File: src/rtl/uart_rx_ctrl.sv
// ============================================================================
// uart_rx_ctrl : UART receive controller.
// It synchronises the RX line, detects the start bit and samples each bit at
// mid-bit. It drives the SIPO shift strobe and assembles the received byte.
// Revision: 1.0
// ============================================================================
`default_nettype none

module uart_rx_ctrl #(
  parameter int DATA_WIDTH = 8,
  parameter int OVERSAMPLE = 16
) (
  input  logic                  clk,
  input  logic                  reset,
  input  logic                  rx_in,
  input  logic                  tick,
  output logic                  rx_bit,
  output logic                  shift_en,
  output logic [DATA_WIDTH-1:0] data_out,
  output logic                  rx_valid,
  output logic                  frame_err,
  output logic                  busy
);

  localparam int SW = $clog2(OVERSAMPLE);
  localparam int BW = (DATA_WIDTH > 2) ? $clog2(DATA_WIDTH) : 1;
  localparam logic [SW-1:0] c_HALF  = SW'(OVERSAMPLE / 2 - 1);
  localparam logic [SW-1:0] c_LAST  = SW'(OVERSAMPLE - 1);
  localparam logic [BW-1:0] c_BLAST = BW'(DATA_WIDTH - 1);

  typedef enum logic [2:0] {
    S_IDLE  = 3'd0,
    S_START = 3'd1,
    S_DATA  = 3'd2,
    S_STOP  = 3'd3,
    S_BREAK = 3'd4
  } state_t;

  state_t                r_state;
  logic                  r_rx_meta;
  logic                  r_rx_s;
  logic [SW-1:0]         r_sample_cnt;
  logic [BW-1:0]         r_bit_cnt;
  logic [DATA_WIDTH-1:0] r_shift;

  always_ff @(posedge clk or posedge reset) begin
    if (reset) begin
      r_state      <= S_IDLE;
      r_rx_meta    <= 1'b1;
      r_rx_s       <= 1'b1;
      r_sample_cnt <= '0;
      r_bit_cnt    <= '0;
      r_shift      <= '0;
      rx_bit       <= 1'b0;
      shift_en     <= 1'b0;
      data_out     <= '0;
      rx_valid     <= 1'b0;
      frame_err    <= 1'b0;
      busy         <= 1'b0;
    end else begin
      r_rx_meta <= rx_in;
      r_rx_s    <= r_rx_meta;
      shift_en  <= 1'b0;
      rx_valid  <= 1'b0;
      frame_err <= 1'b0;
      if (tick) begin
        case (r_state)
          S_IDLE: begin
            if (!r_rx_s) begin
              r_state      <= S_START;
              r_sample_cnt <= '0;
              busy         <= 1'b1;
            end
          end
          S_START: begin
            if (r_sample_cnt == c_HALF) begin
              r_sample_cnt <= '0;
              r_bit_cnt    <= '0;
              if (!r_rx_s) begin
                r_state <= S_DATA;
              end else begin
                r_state <= S_IDLE;
                busy    <= 1'b0;
              end
            end else begin
              r_sample_cnt <= r_sample_cnt + 1'b1;
            end
          end
          S_DATA: begin
            if (r_sample_cnt == c_LAST) begin
              r_shift      <= {r_rx_s, r_shift[DATA_WIDTH-1:1]};
              rx_bit       <= r_rx_s;
              shift_en     <= 1'b1;
              r_sample_cnt <= '0;
              if (r_bit_cnt == c_BLAST) begin
                r_state <= S_STOP;
              end else begin
                r_bit_cnt <= r_bit_cnt + 1'b1;
              end
            end else begin
              r_sample_cnt <= r_sample_cnt + 1'b1;
            end
          end
          S_STOP: begin
            // Leaving at mid-stop gives half a bit of margin for the next start edge
            if (r_sample_cnt == c_LAST) begin
              r_sample_cnt <= '0;
              if (r_rx_s) begin
                data_out <= r_shift;
                rx_valid <= 1'b1;
                r_state  <= S_IDLE;
                busy     <= 1'b0;
              end else begin
                frame_err <= 1'b1;
                r_state   <= S_BREAK;
              end
            end else begin
              r_sample_cnt <= r_sample_cnt + 1'b1;
            end
          end
          S_BREAK: begin
            if (r_rx_s) begin
              r_state <= S_IDLE;
              busy    <= 1'b0;
            end
          end
          default: begin
            r_state <= S_IDLE;
            busy    <= 1'b0;
          end
        endcase
      end
    end
  end

endmodule

`default_nettype wire

File: config.mk
export PLATFORM = ihp-sg13g2
export DESIGN_NAME = uart_rx_ctrl
export DESIGN_NICKNAME = d
export VERILOG_FILES = /design/src/rtl/uart_rx_ctrl.sv
export SDC_FILE = /design/constraint.sdc
export NUM_CORES = 1
export LEC_CHECK = 0
export ABC_CLOCK_PERIOD_IN_PS = 1300
export BUFFER_PORTS_ARGS = -buffer_cell sg13g2_buf_2
export CAP_MARGIN = 10
export CORE_MARGIN = 25
export CORE_UTILIZATION = 24
export CTS_CLUSTER_DIAMETER = 200
export DETAILED_ROUTE_END_ITERATION = 7
export PLACE_DENSITY = 0.46
export SYNTH_ARGS = -nofsm -noshare
export SYNTH_HDL_FRONTEND = slang
export SYNTH_SLANG_ARGS = --single-unit
File: constraint.sdc
create_clock -name clk -period 1.3 [get_ports clk]
set_input_delay 0 -clock clk [delete_from_list [all_inputs] [get_ports clk]]
set_output_delay 0 -clock clk [all_outputs]
set_load 0.01 [all_outputs]
==> flow_summary.toml, run 1 <==
[floorplanning]
fp.dieW_um = 156.2
io_pins = 17
dieArea_sq_mm = 0.02439
initial_core_util = 0.2510
fp.dieH_um = 156.2
placementRows = 27
core_area_sq_mm = 0.01078
tapCellCount = 0

[routing]
avgViaCountPerCell = 6.354
antenna_left = 0
wl_um = 4430
vias = 1042
drtIter0Drc = 31
drt_drc_violations_left = 0
firstDrtPassIters = 4
wl_per_cell_um = 27.01

[critical_path]
arrival_ns = 1.27
cp_max_fo = 8
critPathLaunchType = "flip-flop"
crit_type = "flip-flop to flip-flop"
cp.required_ns = 1.41
r2r_cells = 5
endpoint_kind = "flip-flop"

[run]
drv_cap = 0

[timing]
fin_skew_ns = 0.004510
whs_ns = 0.1198
tns_ns = 0
fin_crit_ns = 1.165
setup_violations = 0
slew_headroom = 0.9001
fmax_ghz = 0.8585
tightest_slew_ns = 0.2505
drv_fanout = 0
rsz0062_at_grt = "no"
maxSlewViolCount = 0
post-route-period-util = 0.8960
hold_violations = 0

[clocking]
cts_max_level = 3
cts_root_buf = "buf_4"
cts_sinks = 32
clk_latency_ns = 0.23
cts_tree = "done"
postCtsResizedCells = 0
cts-buffers-inserted = 9
cts_buffer_depth = 2
cts.clk_slew.worst_paths_ns = 0.04

[final_layout]
drive_above_1_share = 0.2073
antenna-diode-count = 0
fill_cells = 723
nNetsFinal = 170
final_cells = 164
design_area_sq_mm = 0.003030
syn_to_final_growth_pct = 12.01

[pwr]
peakVddDrop_v = 0.007324
p_total_mw = 2.255
p_leak_nw = 497.4
p_per_area_mw_per_mm2 = 744.1

[place]
place_area_sq_mm = 0.002867
dpl.hpwl_um = 3317
port_buffers = 16
placedCellCount = 153
gp_congestion = 0.4989

[yosys]
ys_seq_elements = 32
synth_top_area_cell = "dfrbpq_1"
synth.top_cell.area_share = 0.5795
netlist_top_cells_area = "dfrbpq_1, mux2_1, o21ai_1"
synth_seq_area_share = 0.5795
syn_area_per_cell_sq_um = 20.81
synth_cell_types = 30
syn_inst = 130
syn_nets = 134
syn-cell-area_sq_mm = 0.002705
yosysWarnings = 1

[global_routing]
gr-usage-all-layers = 0.02831
grt_overflow = 0
grt_pass1_wl_um = 7344
antenna_found_initial = 0
grt_pass1_vias = 1150
grt_max_degree = 9

[status]
status = "finished clean"

[worst_hold_path]
hold_path.class = "input pin to async pin"
[through the flow]
stage                     utilization  setup WS (ns)
after floorplan                     -         0.2816
after global placement         0.2660         0.1732
after detailed placement       0.2660         0.1347
after CTS                      0.2811         0.1192
after global routing           0.2811       0.006115
final                          0.2811         0.1352
[layout by cell type, fill, tap and decap left out, drive strengths merged]
cell type / instances
mux2: 18
and4: 1
a22oi: 1
buf: 37
nor4: 3
or4: 1
nor2: 9
or2: 1
nand2: 8
dlygate4sd3: 2
xor2: 1
nand3: 2
and2: 2
nor3: 8
nor2b: 2
dfrbpq: 32
a21oi: 7
o21ai: 12
a221oi: 2
inv: 6
or3: 1
a21o: 4
nand2b: 3
nand4: 1
[routing by layer]
layer | vias to the layer above | wire (um) | GRT usage | part of all wire
Metal2 | 472 | 2354 | 0.07032 | 0.53
Metal5 | - | 0 | 0 | 0
Metal4 | 0 | 25 | 0 | 0.0056
Metal3 | 10 | 2050 | 0.04563 | 0.46
Metal1 | 560 | - | - | -
[cell usage after synthesis]
master     n
dfrbpq_1  32
mux2_1    18
o21ai_1   12
nor2_1     8
a21oi_1    7
nand2_1    7
nor3_1     6
inv_1      5
a21o_1     4
buf_8      3
a221oi_1   2
and2_1     2
buf_2      2
nand2b_1   2
nand3_1    2
nor2b_1    2
nor3_2     2
nor4_1     2
a22oi_1    1
and4_1     1
inv_2      1
nand2_2    1
nand2b_2   1
nand4_1    1
nor2_2     1
nor4_2     1
or2_1      1
or3_1      1
or4_1      1
xor2_1     1
[cell type report]
type	instances	area [sq um]	area share
Clock buffer	9	130.6	0.04311
Inverter	6	34.47	0.01138
Timing Repair Buffer	30	283.0	0.09341
Multi-Input combinational cell	87	1014	0.3347
Sequential cell	32	1568	0.5174
[critical path, stage by stage (launching register included)]
cell and delay [ns]:
dfrbpq_1 0.25, and4_1 0.20, nand2_2 0.09, nor4_2 0.14, buf_2 0.18, mux2_1 0.18
[registers in the layout (all words and copies together), names as in the netlist]
| signal | count |
|---|---|
| r_sample_cnt | 4 |
| r_shift | 8 |
| r_bit_cnt | 3 |
| r_state | 3 |
| r_rx_meta | 1 |
| rx_valid | 1 |
| shift_en | 1 |
| busy | 1 |
| data_out | 8 |
| frame_err | 1 |
| r_rx_s | 1 |
[path summary, 6_finish.rpt]
path | startpoint | end | slack (ns)
worst max-delay path | r_sample_cnt[1] | data_out[4] | 0.14
worst min register to register | r_rx_meta | r_rx_s | 0.19
worst min-delay path | reset | shift_en | 0.12
worst max register to register | r_sample_cnt[1] | data_out[4] | 0.14
min in group clk | r_rx_meta | r_rx_s | 0.19
max in group asynchronous | reset | r_shift[7] | 0.90
[power by group]
| part | internal (mW) | total (mW) | switching, mW |
|---|---|---|---|
| clock | 0.252 | 0.481 | 0.228 |
| combinational | 0.115 | 0.279 | 0.164 |
| sequential | 1.43 | 1.49 | 0.0671 |
| total | 1.80 | 2.25 | 0.459 |
[logic make-up (layout without fill, tap and decap cells)]
group / count (synthesis) / count (layout) / synth area share
and+or+nand+nor: 42 / 42 / 0.1516
DFF: 32 / 32 / 0.5795
AOI/OAI and AO/OA: 26 / 26 / 0.09724
muxes: 18 / 18 / 0.1207
buffers and inverters: 11 / 45 / 0.04561
xor gates and xnor gates: 1 / 1 / 0.005366
[repair_timing]
| item | in CTS | in global routing |
|---|---|---|
| setup buffers | 0 | 0 |
| endpoints found under the setup margin | 0 | 0 |
| endpoints found under the hold margin | 2 | 0 |
| hold buffers | 2 | 0 |
Note: power is estimated with default switching activity, not from simulation.
==> run 2: changes to the inputs <==
==> constraint.sdc (replaced) <==
create_clock -name clk -period 1.3 [get_ports clk]
set_input_delay 0.195 -clock clk [delete_from_list [all_inputs] [get_ports clk]]
set_output_delay 0.195 -clock clk [all_outputs]
set_load 0.01 [all_outputs]
==> run 2 against run 1 <==
  * Clock-buffer cell count did not move
  * Register-to-register slack is essentially flat
  * Clock skew up 0.0020 ns
  * Core utilization down 0.10 points
  * Critical path depth unchanged
  * Sequential power barely moved
  * Cell count increased by 0.61%
  * Critical path type unchanged
  * Largest cell class unchanged
==> flow_summary.toml, run 2 (synthesis results as in run 1) <==
[status]
status = "finished clean"

[final_layout]
fill_cells = 741
final_cell_mix = "dfrbpq_1, mux2_1, buf_2, buf_1, o21ai_1"
final_common_cell = "dfrbpq_1"
multi_input_area_sq_mm = 0.001014
nNetsFinal = 171
drive_above_1_share = 0.2061
regArea_sq_mm = 0.001568
top_regs = "data_out: 8 flops, r_shift: 8 flops, r_sample_cnt: 4 flops"
antenna-diode-count = 0
syn_to_final_growth_pct = 11.60

[critical_path]
cp.required_ns = 1.40
path_cells = "and4_1 > nand2_2 > nor4_2 > buf_2 > mux2_1"
arrival_ns = 1.27
crit_slowest_cell = "dfrbpq_1"
endpoint_kind = "flip-flop"
crit_type = "flip-flop to flip-flop"
cp.buffers_inverters = 1
cp_max_fo = 8
cpPeakStageDelay_ns = 0.24
cp_top_family = "simple AND/OR/NAND/NOR gates"
critPathLaunchType = "flip-flop"

[floorplanning]
initial_core_util = 0.2510
placementRows = 27
fp.dieW_um = 156.2
core_area_sq_mm = 0.01078
fp.dieH_um = 156.2
io_pins = 17
tapCellCount = 0
dieArea_sq_mm = 0.02439

[clocking]
cts_buffer_depth = 2
hold_buffers = 0
postCtsSetupRepairBufs = 0
cts-buffers-inserted = 9
postCtsResizedCells = 0
cts.clk_slew.worst_paths_ns = 0.04
clk_latency_ns = 0.22
cts_sinks = 32
cts_root_buf = "buf_4"
cts_tree = "done"
cts_max_level = 3

[routing]
avgViaCountPerCell = 6.242
vias = 1030
firstDrtPassIters = 4
drtIter0Drc = 37
wl_per_cell_um = 26.53
drt_drc_violations_left = 0
wl_um = 4378
drt-metal2-wl_um = 2223
dr_wl_metal4_um = 57
top_layer_used = "Metal4"
antenna_left = 0
wl_metal3_um = 2096

[timing]
rsz0062_at_grt = "no"
fmax_ghz = 0.8546
setup_violations = 0
maxSlewViolCount = 0
tightest_slew_ns = 0.2216
post-route-period-util = 0.9001
slew_headroom = 0.9116
fin_crit_ns = 1.170
drv_fanout = 0
tns_ns = 0
hold_violations = 0
fin_skew_ns = 0.006510

[pwr]
power_frac_comb = 0.122
p_leak_nw = 494.6
p_int_mw = 1.794
swShare = 0.2001
p_per_area_mw_per_mm2 = 743.3
p_seq_frac = 0.665
peakVddDrop_v = 0.004346
switchingPower_mw = 0.4491
p_total_mw = 2.244
clockPowerShare = 0.213

[global_routing]
gr-usage-all-layers = 0.02682
grt_pass1_wl_um = 6861
grt_max_degree = 9
grt_overflow = 0
antenna_found_initial = 0
grt_pass1_vias = 1086

[place]
port_buffers = 16
dpl.hpwl_um = 3222
gp_congestion = 0.4980

[worst_hold_path]
hold_path.class = "input pin to flip-flop"

[run]
drv_cap = 0
## run 2: cell types whose count changed in the layout (fill, tap and decap cells not counted), sizes merged
cell,delta
dlygate4sd3,-2
buf,+3
## run 2: power by group through the flow
stage	combinational, mW	sequential, mW	clock (mW)
after global routing	0.313	1.50	0.539
after global placement	0.275	1.50	0
after CTS	0.277	1.49	0.497
final	0.274	1.49	0.478
after detailed placement	0.274	1.51	0
after floorplan	0.210	1.49	0
## run 2: stage by stage
stage	hold WS (ns)	cells	worst slack [ns]	area (sq um)	utilization
floorplan	0.1836	130	0.2816	2705	-
global placement	0.1843	156	0.1309	2889	0.2680
detailed placement	0.1842	156	0.1119	2889	0.2680
CTS	0.06638	165	0.1064	3019	0.2801
global route	0.05297	165	0.03686	3019	0.2801
finish	0.07548	165	0.1299	3019	0.2801
## run 2: worst paths after layout
check / cells past startpoint / end / start / slack [ns]
min in group asynchronous: 2 / r_bit_cnt[0] / reset / 0.31
setup reg to reg: 5 / data_out[0] / r_sample_cnt[1] / 0.13
setup / recovery: 5 / data_out[0] / r_sample_cnt[1] / 0.13
hold / removal: 2 / r_rx_meta / rx_in / 0.08
max in group asynchronous: 3 / data_out[0] / reset / 0.71
hold reg to reg: 0 / r_rx_s / r_rx_meta / 0.19
## run 2: final cells by class
class,count,share of cell area
inverters,6,0.01142
multi-input cells,87,0.3359
clock buffers,9,0.04327
flip-flops and latches,32,0.5192
repair buffers,31,0.09014
## run 2: per-layer routing
metal,global-route usage,vias up
Metal5,0,-
Metal1,-,563
Metal3,0.04519,14
Metal2,0.06410,453
Metal4,0,0
